--- config.mk ---
export PLATFORM = asap7
export DESIGN_NAME = bcd_counter_seq
export DESIGN_NICKNAME = d
export VERILOG_FILES = /design/src/rtl/bcd_counter_seq.sv
export SDC_FILE = /design/constraint.sdc
export NUM_CORES = 1
export LEC_CHECK = 0
export ABC_AREA = 1
export BUFFER_PORTS_ARGS = -buffer_cell BUFx2_ASAP7_75t_R
export CAP_MARGIN = 40
export CORE_UTILIZATION = 58
export CORNER = BC
export DETAILED_ROUTE_END_ITERATION = 16
export GPL_TIMING_DRIVEN = 0
export PLACE_DENSITY_LB_ADDON = 0.2
export SKIP_LAST_GASP = 1
export SLEW_MARGIN = 20
export SYNTH_ARGS = -nofsm -noshare
export SYNTH_HDL_FRONTEND = slang
export SYNTH_SLANG_ARGS = --single-unit
--- constraint.sdc ---
# times in ps, capacitances in fF
create_clock -name clk -period 420 [get_ports clk]
set_clock_uncertainty 20 [all_clocks]
set_input_delay 21 -clock clk [delete_from_list [all_inputs] [get_ports clk]]
set_output_delay 21 -clock clk [all_outputs]
set_load 5 [all_outputs]
--- src/rtl/bcd_counter_seq.sv ---
`default_nettype none
// ============================================================================
// Module   : bcd_counter_seq
// Function : Prescaled cascade of BCD decade counters with a
//            start/stop/clear/load sequencer and target-match detection.
// Revision : 1.0 - initial release
// ============================================================================
module bcd_counter_seq #(
    parameter int DIGITS   = 4,
    parameter int PRESCALE = 10
) (
    input  logic                clk,
    input  logic                reset,
    input  logic                start,
    input  logic                stop,
    input  logic                clear,
    input  logic                load,
    input  logic [4*DIGITS-1:0] load_val,
    input  logic [4*DIGITS-1:0] target,
    input  logic                auto_reload,
    output logic [4*DIGITS-1:0] count,
    output logic                tick,
    output logic                running,
    output logic                done,
    output logic                overflow
);

    localparam int                c_PRESC_W    = (PRESCALE > 1) ? $clog2(PRESCALE) : 1;
    localparam logic [c_PRESC_W-1:0] c_PRESC_LAST = c_PRESC_W'(PRESCALE - 1);

    typedef enum logic [1:0] {
        S_IDLE  = 2'd0,
        S_RUN   = 2'd1,
        S_PAUSE = 2'd2,
        S_DONE  = 2'd3
    } state_t;

    state_t                 r_state;
    logic [c_PRESC_W-1:0]   r_presc;

    logic [DIGITS:0]        w_carry;
    logic [4*DIGITS-1:0]    w_inc;
    logic [4*DIGITS-1:0]    w_load_sat;
    logic [DIGITS-1:0]      w_tgt_ok;
    logic                   w_wrap;
    logic                   w_match;
    logic                   w_advance;

    assign w_carry[0] = 1'b1;

    // Digit i advances only when every lower digit is 9.
    for (genvar i = 0; i < DIGITS; i++) begin : g_digit
        logic [3:0] w_d;
        logic [3:0] w_lv;
        assign w_d                 = count[4*i +: 4];
        assign w_lv                = load_val[4*i +: 4];
        assign w_carry[i+1]        = w_carry[i] & (w_d == 4'd9);
        assign w_inc[4*i +: 4]     = !w_carry[i]      ? w_d  :
                                     (w_d == 4'd9)    ? 4'd0 : w_d + 4'd1;
        assign w_load_sat[4*i +: 4] = (w_lv > 4'd9) ? 4'd9 : w_lv;
        assign w_tgt_ok[i]         = (target[4*i +: 4] <= 4'd9);
    end

    assign w_wrap    = w_carry[DIGITS];
    assign w_match   = (&w_tgt_ok) && (w_inc == target);
    // A load in RUN is ignored but still outranks stop, so counting carries on.
    assign w_advance = (r_state == S_RUN) && !clear && (load || !stop);

    always_ff @(posedge clk) begin
        tick     <= 1'b0;
        done     <= 1'b0;
        overflow <= 1'b0;
        if (!reset) begin
            r_state <= S_IDLE;
            count   <= '0;
            r_presc <= '0;
            running <= 1'b0;
        end else if (clear) begin
            r_state <= S_IDLE;
            count   <= '0;
            r_presc <= '0;
            running <= 1'b0;
        end else if (w_advance) begin
            if (r_presc == c_PRESC_LAST) begin
                r_presc <= '0;
                tick    <= 1'b1;
                if (w_match) begin
                    done     <= 1'b1;
                    overflow <= w_wrap & ~auto_reload;
                    if (auto_reload) begin
                        count <= '0;
                    end else begin
                        count   <= target;
                        r_state <= S_DONE;
                        running <= 1'b0;
                    end
                end else begin
                    count    <= w_inc;
                    overflow <= w_wrap;
                end
            end else begin
                r_presc <= r_presc + 1'b1;
            end
        end else if (load) begin
            count <= w_load_sat;
            if (r_state == S_DONE) begin
                r_state <= S_PAUSE;
            end
        end else if (stop) begin
            if (r_state == S_RUN) begin
                r_state <= S_PAUSE;
                running <= 1'b0;
            end
        end else if (start) begin
            case (r_state)
                S_IDLE: begin
                    r_state <= S_RUN;
                    r_presc <= '0;
                    running <= 1'b1;
                end
                S_PAUSE: begin
                    r_state <= S_RUN;
                    running <= 1'b1;
                end
                S_DONE: begin
                    r_state <= S_RUN;
                    count   <= '0;
                    r_presc <= '0;
                    running <= 1'b1;
                end
                default: ;
            endcase
        end
    end

endmodule
`default_nettype wire
==> reports/qor.yml, run 1 <==
path_max_fanout: 10
report.final.slew_viol_count: 0
cts_tree: "done"
worst_pin_slew_ps: 58.11
count_of_antenna_violating_nets_left_after_detailed_routing: 0
first_iter_violations: 58
max_clock_freq_mhz: 2618
setup.worst_path.class: "flop to flop"
synthArstFlopShare: 0
power.share.clock: 0.170
remaining_drc_errors: 0
netSwitchingPower_uw: 104.4
worstSetupEndpointType: "flop"
design.die.area_um2: 131.6
outcome: "finished, final reports clean"
avgSynthCellArea_um2: 0.1093
cts_h_tree_depth: 1
drt-wirelength-per-cell_um: 1.819
clkLatencyLatePin_ps: 39
crit_required_ps: 434
synth.largest_area_cell: "DFFHQNx1_ASAP7_75t_R"
total_power_draw_uw: 266.8
i_o_pins: 59
numCtsBuffers: 3
postSynth.topFlopCell: "DFFHQNx1_ASAP7_75t_R"
global_route_usage_over_all_layers: 0.1118
num_antenna_cells: 0
clock_tree.buffer_depth: 2
commonest_cells_in_the_netlist: "76 x NAND2x1_ASAP7_75t_R, 68 x INVx1_ASAP7_75t_R, 55 x NOR2x1_ASAP7_75t_R, 38 x AOI21x1_ASAP7_75t_R, 38 x OAI21x1_ASAP7_75t_R"
rsz0062_at_grt: "no"
clock_sinks: 26
grt_first_pass_wirelength_um: 1936
fin_tns_setup_ps: 0
post_route_minimum_period_ps: 381.9
synth_most_common_cell: "NAND2x1_ASAP7_75t_R"
final_number_of_setup_violating_endpoints: 0
p_comb_frac: 0.452
drt_pre_antenna_iters: 2
hp-class: "input port to flop"
core.rowCount: 34
initial_utilization: 0.6033
horizontal_extent_of_the_die_um: 11.47
nets: 630
share_of_cells_above_drive_strength_1: 0.3322
cellInternalPower_uw: 162.4
syn-num-nets: 515
irDropWorstVdd_mv: 1.664
hpwlAfterDp_um: 964.4
clk_pin_slew_ps: 33
total_wire_length_um: 1197
largest_cells_by_area_after_synthesis: "DFFHQNx1_ASAP7_75t_R 15%, NAND2x1_ASAP7_75t_R 13%, NAND3x1_ASAP7_75t_R 9.9%"
cp_data_arrival_time_ps: 396
routabilityCongestion: 0.5508
largest_net_degree_at_the_start_of_global_routing: 15
timing.final.hold_violations: 0
ys_warn_count: 1
synth.ff_latch_count: 26
power_leakage_uw: 0.03889
route.vias.total: 4357
syn-cell-area_um2: 52.04
syn2layout_area_growth_pct: 19.87
drv_cap: 0
fin_crit_sh: 0.9093
vias_per_cell: 6.622
synth_top_area_share: 0.1457
share_of_power_burned_in_registers: 0.378
buffer_type_at_the_clock_tree_root: "BUFx2_ASAP7_75t_R"
core_um2: 86.26
first_global_vias: 4171
synthDistinctLibCells: 35
syn_inst: 476
hold_slack_ps: 0.2742
sequential_element_share_of_the_synthesized_area: 0.1457
max_slew_margin: 0.8184
port_buffers: 56
setup.worst_path.start_class: "flop"
grt.overflow.total: 0
switching_portion_of_total_power: 0.3913
die_height_um: 11.47
powerDensity_nw_per_um2: 4278
==> power by group through the flow <==
stage | clock [uW] | sequential (uW) | combinational, uW
after CTS | 44.5 | 101 | 120
after global routing | 47.3 | 101 | 125
final | 45.3 | 101 | 121
after detailed placement | 0 | 104 | 109
after floorplan | 0 | 104 | 86.9
after global placement | 0 | 104 | 109
==> critical path, cell delays in order, from the launching register on <==
cell and delay [ps]:
DFFHQNx1_ASAP7_75t_R 58, AND2x2_ASAP7_75t_R 30, NAND2x2_ASAP7_75t_R 22, NOR2x2_ASAP7_75t_R 31, NAND2x2_ASAP7_75t_R 25, OAI21x1_ASAP7_75t_R 17, NAND2x2_ASAP7_75t_R 17, XOR2x2_ASAP7_75t_R 26
NAND3x2_ASAP7_75t_R 20, NOR2x2_ASAP7_75t_R 26, BUFx6f_ASAP7_75t_R 24, NAND2x1_ASAP7_75t_R 13, NAND3x1_ASAP7_75t_R 10, AOI21x1_ASAP7_75t_R 10, BUFx2_ASAP7_75t_R 14
==> registers in the layout (all words and copies together), names as in the netlist <==
register	count
count	16
r_state	2
overflow	1
r_presc	4
running	1
tick	1
done	1
==> layer usage <==
| layer | share of wire | global-route usage | wire (um) | vias up |
|---|---|---|---|---|
| M3 | 0.52 | 0.2495 | 626 | 224 |
| M5 | 0.028 | 0.02052 | 33 | 0 |
| M7 | 0 | 0 | 0 | - |
| M4 | 0.081 | 0.02284 | 97 | 31 |
| M6 | 0 | 0 | 0 | 0 |
| M1 | - | - | - | 1770 |
| M2 | 0.37 | 0.2421 | 439 | 2332 |
==> cell families (layout without fill, tap and decap cells) <==
family                    count (synthesis)  in the layout  share of synthesized area
buffers and inverters                    91            205                    0.09330
AOI/OAI and AO/OA                       118            118                     0.2578
xor gates and xnor gates                 14             14                    0.04315
DFF                                      26             26                     0.1457
and+or+nand+nor                         227            227                     0.4601
==> area by class of cell <==
| cell class | count | area [um^2] |
|---|---|---|
| clock buffers | 4 | 0.3353 |
| flip-flops and latches | 26 | 7.582 |
| plain buffers | 18 | 1.531 |
| fillers | 500 | 23.88 |
| well taps | 68 | 1.983 |
| inverters | 73 | 3.324 |
| repair buffers | 110 | 8.019 |
| multi-input cells | 359 | 39.60 |
==> path summary, 6_finish.rpt <==
kind | startpoint | endpoint | slack, ps | depth (start not counted)
min | target[3] | count[3] | 0.3 | 5
max | count[1] | count[2] | 38 | 14
max reg2reg | count[1] | count[2] | 38 | 14
min reg2reg | r_state[1] | r_state[1] | 21 | 1
==> placed cells by master, fill, tap and decap left out, drive strengths merged, types with 4 or more instances in the layout <==
master  count
AND2       17
AND3       15
AO21       25
AOI21      38
BUF       132
DFFHQN     26
INV        73
NAND2      82
NAND3      34
NOR2       61
NOR3        7
OA21        4
OA211       4
OAI21      38
OR2         4
XNOR2       4
XOR2       10
==> what timing repair did <==
action / CTS / global route
resized for setup: 0 / 0
setup buffers: 0 / 0
setup endpoints to repair: 0 / 0
endpoints found under the hold margin: 24 / 0
hold buffers: 54 / 0
==> stage by stage <==
| stage | setup WS [ps] | util | area (um^2) | std cells |
|---|---|---|---|---|
| global placement | 57.22 | 0.6736 | 58.10 | 600 |
| global route | 25.62 | 0.7231 | 62.37 | 658 |
| finish | 38.10 | 0.7231 | 62.37 | 658 |
| floorplan | 85.11 | - | 52.04 | 476 |
| CTS | 44.45 | 0.7231 | 62.37 | 658 |
| detailed placement | 54.26 | 0.6736 | 58.10 | 600 |
No activity file was read; power rests on OpenSTA's default activity.
==> run 2: changes to the inputs <==
==> constraint.sdc (replaced) <==
# times in ps, capacitances in fF
create_clock -name clk -period 460 [get_ports clk]
set_clock_uncertainty 20 [all_clocks]
set_input_delay 23 -clock clk [delete_from_list [all_inputs] [get_ports clk]]
set_output_delay 23 -clock clk [all_outputs]
set_load 5 [all_outputs]
==> run 2 against run 1 <==
Total power fell by 9.6%. Final cell count fell by 1.7%. Clock-buffer cell count did not move. Wire length fell by 3.0%. Sequential power fell by 9%. Critical path type unchanged.
==> reports/qor.yml, run 2 (synthesis gave the netlist of run 1 again) <==
outcome: "finished, final reports clean"
i_o_pins: 59  # unchanged
finish.utilization: 0.7138  # -0.009297
cp_data_arrival_time_ps: 393  # -3 ps
first_global_vias: 4082  # -2.1%
max_clock_freq_mhz: 2637  # +0.70%
regToRegEndpoint: "count[4]"
route.vias.total: 4265  # -2.1%
numCtsBuffers: 3  # unchanged
fin_ws_ps: 80.76  # +42.66 ps
timing.final.hold_violations: 0  # unchanged
hold_end: "count[2]"
die_height_um: 11.47  # unchanged
initial_utilization: 0.6033  # unchanged
detailroute.wirelength.m4_um: 97  # unchanged
clock_tree.buffer_depth: 2  # unchanged
largest_reg_flops: 16  # unchanged
top_register: "count"
detail_route.wirelength.m2_um: 426  # -3.0%
post_route_minimum_period_ps: 379.2  # -2.664 ps
drt_pre_antenna_iters: 2  # unchanged
critical_path.slowest_cell: "DFFHQNx1_ASAP7_75t_R"
postCtsSetupRepairBufs: 0  # unchanged
worst_hold_path_cell_count: 5  # unchanged
worst_hold_startpoint: "target[2]"
powerDensity_nw_per_um2: 3916  # -8.5%
rr_worst_depth: 14  # unchanged
hold_slack_ps: 0.6892  # +0.4150 ps
cts_h_tree_depth: 1  # unchanged
drt-wirelength-per-cell_um: 1.794  # -1.4%
clk_pin_slew_ps: 32  # about the same
global_route_usage_over_all_layers: 0.1085  # -0.003289
most_frequent_cell_on_the_critical_path: "NAND2x2_ASAP7_75t_R"
buffer_type_at_the_clock_tree_root: "BUFx2_ASAP7_75t_R"
count_of_antenna_violating_nets_left_after_detailed_routing: 0  # unchanged
final_design_area_no_fill_um2: 61.57  # -1.3%
clkLatencyLatePin_ps: 38  # about the same
rsz0062_at_grt: "no"
largest_net_degree_at_the_start_of_global_routing: 15  # unchanged
report.final.slew_viol_count: 0  # unchanged
first_iter_violations: 58  # unchanged
clock_sinks: 26  # unchanged
fin_crit_sh: 0.8244  # -0.08486
setup.worst_path.start_class: "flop"
hpwlAfterDp_um: 964.4  # unchanged
syn2layout_area_growth_pct: 18.32
worstSetupEndpointType: "flop"
placement.setup.worst_slack_ps: 94.26  # +40.00 ps
fin_tns_setup_ps: 0  # unchanged
design.die.area_um2: 131.6  # unchanged
hp-class: "input port to flop"
grt.overflow.total: 0  # unchanged
worstPathCellList: "AND2x2, NAND2x2, NOR2x2, NAND2x2, OAI21x1, NAND2x2, XOR2x2, NAND3x2, NOR2x2, BUFx6f, NAND2x1, NAND3x1, AOI21x1, BUFx2"
m3_wirelength_um: 604  # -3.5%
port_buffers: 56  # unchanged
irDropWorstVdd_mv: 1.601  # -3.8%
worst_r2r_startpoint: "count[1]"
vias_per_cell: 6.592  # -0.45%
final_number_of_setup_violating_endpoints: 0  # unchanged
max_slew_margin: 0.8221  # +0.003654
final_common_cell: "BUFx2_ASAP7_75t_R"
reg2reg_slack_ps: 81  # +43 ps
remaining_drc_errors: 0  # unchanged
share_of_cells_above_drive_strength_1: 0.3195  # -0.01269
path_max_fanout: 10  # unchanged
worst_pin_slew_ps: 56.94  # -1.169 ps
horizontal_extent_of_the_die_um: 11.47  # unchanged
setup.worst_path.class: "flop to flop"
max_stage_delay_ps: 58  # about the same
post_dp_cell_area_um2: 58.10  # unchanged
core.rowCount: 34  # unchanged
core_um2: 86.26  # unchanged
nets: 619  # -1.7%
crit_required_ps: 474  # +40 ps
largest_registers: "count: 16 flops, r_presc: 4 flops, r_state: 2 flops"
most_frequent_cells_in_the_layout: "115 x BUFx2_ASAP7_75t_R, 76 x NAND2x1_ASAP7_75t_R, 68 x INVx1_ASAP7_75t_R"
power_leakage_uw: 0.03830  # -1.5%
grt_first_pass_wirelength_um: 1881  # -2.8%
drv_cap: 0  # unchanged
total_wire_length_um: 1161  # -3.0%
num_antenna_cells: 0  # unchanged
routabilityCongestion: 0.5508  # unchanged
cts_tree: "done"
run 2: cell types whose count changed in the layout (fill, tap and decap cells not counted), sizes merged:
| cell | delta |
|---|---|
| BUF | -11 |
run 2: timing repair:
action / 4_1_cts / 5_1_grt
endpoints found under the hold margin: 24 / 1
resized for setup: 0 / 0
hold buffers: 42 / 1
endpoints found under the setup margin: 0 / 0
run 2: per-stage QoR:
stage	total power [uW]	std cells
floorplan	174.2	476
global placement	194.3	600
detailed placement	195.3	600
CTS	240.1	646
global route	247.7	647
finish	241.1	647
run 2: routing by layer:
layer  part of all wire  global-route usage
M4                0.084             0.02314
M3                 0.52              0.2385
M5                0.028             0.02114
M2                 0.37              0.2372
M7                    0                   0
M6                    0                   0
run 2: where the power goes:
group	switching [uW]	leakage (uW)	internal (uW)
logic	63.9	0.0338	44.1
clock network	26.8	0.000217	14.2
registers	3.50	0.00427	88.5
run 2: worst max-delay path by stage:
stage                     startpoint         to  slack (ps)  cells past startpoint
after floorplan             count[6]  count[13]         125                     14
after global placement      count[1]   count[3]          97                     13
after detailed placement    count[1]   count[3]          94                     13
after CTS                   count[1]   count[4]          84                     14
after global routing        count[1]   count[4]          66                     14
final                       count[1]   count[4]          81                     14
run 2: final cells by class:
type | instances | area [um^2]
multi-input cells | 359 | 39.60
fillers | 504 | 24.68
flip-flops and latches | 26 | 7.582
repair buffers | 99 | 7.217
inverters | 73 | 3.324
well taps | 68 | 1.983
plain buffers | 18 | 1.531
clock buffers | 4 | 0.3353
run 2: worst max-delay path, delay by kind of cell, from the launching register on:
kind	cells	cell delay [ps]
flip-flops	1	58
XOR/XNOR	1	26
AO/OA/AOI/OAI	2	27
buffers and inverters	2	38
AND/OR/NAND/NOR	9	193
==> run 3: changes to the inputs <==
--- a/config.mk
+++ b/config.mk
@@ -8,7 +8,7 @@
 export ABC_AREA = 1
 export BUFFER_PORTS_ARGS = -buffer_cell BUFx2_ASAP7_75t_R
 export CAP_MARGIN = 40
-export CORE_UTILIZATION = 58
+export CORE_UTILIZATION = 53
 export CORNER = BC
 export DETAILED_ROUTE_END_ITERATION = 16
 export GPL_TIMING_DRIVEN = 0
==> constraint.sdc (replaced) <==
# times in ps, capacitances in fF
create_clock -name clk -period 330 [get_ports clk]
set_clock_uncertainty 20 [all_clocks]
set_input_delay 16.5 -clock clk [delete_from_list [all_inputs] [get_ports clk]]
set_output_delay 16.5 -clock clk [all_outputs]
set_load 5 [all_outputs]
==> run 3 against run 2 <==
Cell area is 8.5% higher. Register-to-register slack worse by 70 ps. Die area is 7.8% higher. Sequential share of layout area is 0.86 points lower. Global-route usage is 0.13 points lower. Worst hold slack better by 0.51 ps. Core utilization is 1.8 points lower. Setup slack worse by 70 ps. Sequential cell count stayed put. Clock power is 30% higher. Combinational power is 53% higher. Via count is 5.1% higher. Largest cell class unchanged.
==> reports/qor.yml, run 3 (synthesis gave the netlist of run 1 again) <==
count_of_antenna_violating_nets_left_after_detailed_routing: 0  # unchanged
design.die.area_um2: 141.8  # +7.8%
core.rowCount: 36  # +5.9%
fin_crit_sh: 0.9672  # +0.1427
clock_tree.buffer_depth: 2  # unchanged
clock_sinks: 26  # unchanged
final_number_of_setup_violating_endpoints: 0  # unchanged
cts_tree: "done"
syn2layout_area_growth_pct: 28.41
grt.overflow.total: 0  # unchanged
regToRegEndpoint: "running"
nets: 680  # +9.9%
outcome: "finished, final reports clean"
buffer_type_at_the_clock_tree_root: "BUFx2_ASAP7_75t_R"
report.final.slew_viol_count: 0  # unchanged
die_height_um: 11.91  # +3.8%
clkLatencyLatePin_ps: 39  # about the same
setup.worst_path.class: "flop to flop"
reg2reg_slack_ps: 11  # -70 ps
path_max_fanout: 7  # -3
powerDensity_nw_per_um2: 5179  # +32%
total_wire_length_um: 1245  # +7.2%
worst_pin_slew_ps: 62.47  # +5.529 ps
max_clock_freq_mhz: 3133  # +19%
cts_h_tree_depth: 1  # unchanged
final_design_area_no_fill_um2: 66.82  # +8.5%
hold_slack_ps: 1.199  # +0.5098 ps
hpwlAfterDp_um: 954.8  # -1.0%
core_um2: 96.05  # +11%
worstSetupEndpointType: "flop"
largest_reg_flops: 16  # unchanged
cp_data_arrival_time_ps: 329  # -64 ps
rr_worst_depth: 14  # unchanged
post_route_minimum_period_ps: 319.2  # -60.07 ps
hp-class: "input port to flop"
seqCellArea_um2: 7.655  # +0.96%
vias_per_cell: 6.298  # -4.5%
max_slew_margin: 0.8048  # -0.01728
irDropWorstVdd_mv: 1.856  # +16%
crit_required_ps: 340  # -134 ps
route.vias.total: 4484  # +5.1%
post_dp_cell_area_um2: 58.31  # +0.35%
timing.critical_path.to: "running"
multiInputGateArea_um2: 39.67  # +0.18%
initial_utilization: 0.5417  # -0.06154
numCtsBuffers: 3  # unchanged
worst_r2r_startpoint: "count[0]"
first_iter_violations: 48  # -17%
fin_ws_ps: 10.83  # -69.93 ps
num_antenna_cells: 0  # unchanged
placement.setup.worst_slack_ps: -32.60  # -126.9 ps
port_buffers: 56  # unchanged
first_global_vias: 4353  # +6.6%
drt-wirelength-per-cell_um: 1.749  # -2.6%
largest_registers: "count: 16 flops, r_presc: 4 flops, r_state: 2 flops"
critPathLaunch: "count[0]"
routabilityCongestion: 0.5437  # -1.3%
horizontal_extent_of_the_die_um: 11.91  # +3.8%
clk_pin_slew_ps: 35  # +3 ps
drv_cap: 0  # unchanged
share_of_cells_above_drive_strength_1: 0.3984  # +0.07892
remaining_drc_errors: 0  # unchanged
setup.worst_path.start_class: "flop"
top_register: "count"
most_frequent_cells_in_the_layout: "148 x BUFx2_ASAP7_75t_R, 75 x NAND2x1_ASAP7_75t_R, 66 x INVx1_ASAP7_75t_R"
i_o_pins: 59  # unchanged
global_route_usage_over_all_layers: 0.1072  # -0.001297
grt_first_pass_wirelength_um: 1937  # +3.0%
final_common_cell: "BUFx2_ASAP7_75t_R"
largest_net_degree_at_the_start_of_global_routing: 16  # +1
rsz0062_at_grt: "no"
drt_pre_antenna_iters: 4  # +2
power_leakage_uw: 0.04415  # +15%
timing.final.hold_violations: 0  # unchanged
total_of_fill_cells_in_the_finished_design: 531  # +5.4%
[run 3: cell types whose count changed in the layout (fill, tap and decap cells not counted), moves of 2 or more]
| cell | previous run | this run |
|---|---|---|
| BUFx2_ASAP7_75t_R | 115 | 148 |
| BUFx3_ASAP7_75t_R | 2 | 27 |
| BUFx6f_ASAP7_75t_R | 2 | 4 |
| DFFHQNx1_ASAP7_75t_R | 26 | 21 |
| DFFHQNx2_ASAP7_75t_R | 0 | 5 |
| INVx1_ASAP7_75t_R | 68 | 66 |
| INVx2_ASAP7_75t_R | 1 | 3 |
[run 3: per-layer routing]
layer / up-vias / routed length (um) / GRT usage
M1: 1870 / - / -
M2: 2332 / 424 / 0.2327
M3: 229 / 656 / 0.2389
M4: 53 / 114 / 0.01215
M5: 0 / 50 / 0.03055
M6: 0 / 0 / 0
M7: - / 0 / 0
[run 3: worst min path at each step]
stage                 from       end  slack, ps  cells past startpoint
4_1_cts        auto_reload  overflow          1                      5
6_report       auto_reload  overflow          1                      5
3_5_place_dp   auto_reload  overflow         11                      2
3_3_place_gp   auto_reload  overflow         11                      2
5_1_grt        auto_reload  overflow          1                      5
2_1_floorplan  auto_reload  overflow         -8                      1
[run 3: layout make-up]
class	count	share of cell area
timing repair buffer	160	0.1826
tap	72	0.03142
multi-input combinational	359	0.5937
inverter	73	0.05019
clock buffer	3	0.003273
clock inverter	1	0.001091
buffer	18	0.02313
sequential	26	0.1146
[run 3: metrics by stage]
step / instances / total power, uW / setup TNS (ps) / utilization
floorplan: 476 / 243.1 / 0 / -
global placement: 604 / 271.2 / -331.5 / 0.6070
detailed placement: 604 / 272.2 / -368.5 / 0.6070
CTS: 691 / 342.0 / 0 / 0.6758
global route: 712 / 356.6 / 0 / 0.6957
finish: 712 / 346.1 / 0 / 0.6957
[run 3: critical path, stage by stage (launching register included)]
cell and delay [ps]:
DFFHQNx1_ASAP7_75t_R 42, BUFx6f_ASAP7_75t_R 16, NOR2x2_ASAP7_75t_R 15, INVx3_ASAP7_75t_R 12
NOR2x2_ASAP7_75t_R 19, NAND2x2_ASAP7_75t_R 21, OR3x2_ASAP7_75t_R 34, NAND2x2_ASAP7_75t_R 13
XOR2x2_ASAP7_75t_R 24, NAND3x2_ASAP7_75t_R 18, NOR2x2_ASAP7_75t_R 17, BUFx4f_ASAP7_75t_R 21
AOI21x1_ASAP7_75t_R 12, OAI21x1_ASAP7_75t_R 10, AOI21x1_ASAP7_75t_R 9
[run 3: repair_timing]
action | in CTS | in global routing
endpoints found under the setup margin | 17 | 19
gates resized for setup | 4 | 5
cloned | 0 | 1
hold buffers | 77 | 0
setup buffers | 6 | 20
pin swaps | 3 | 9
hold endpoints to repair | 26 | 0
[run 3: power by group]
group | total, uW | internal [uW] | switching, uW
clock | 53.2 | 14.3 | 38.8
combinational | 165 | 71.7 | 93.2
sequential | 128 | 124 | 4.20
total | 346 | 210 | 136
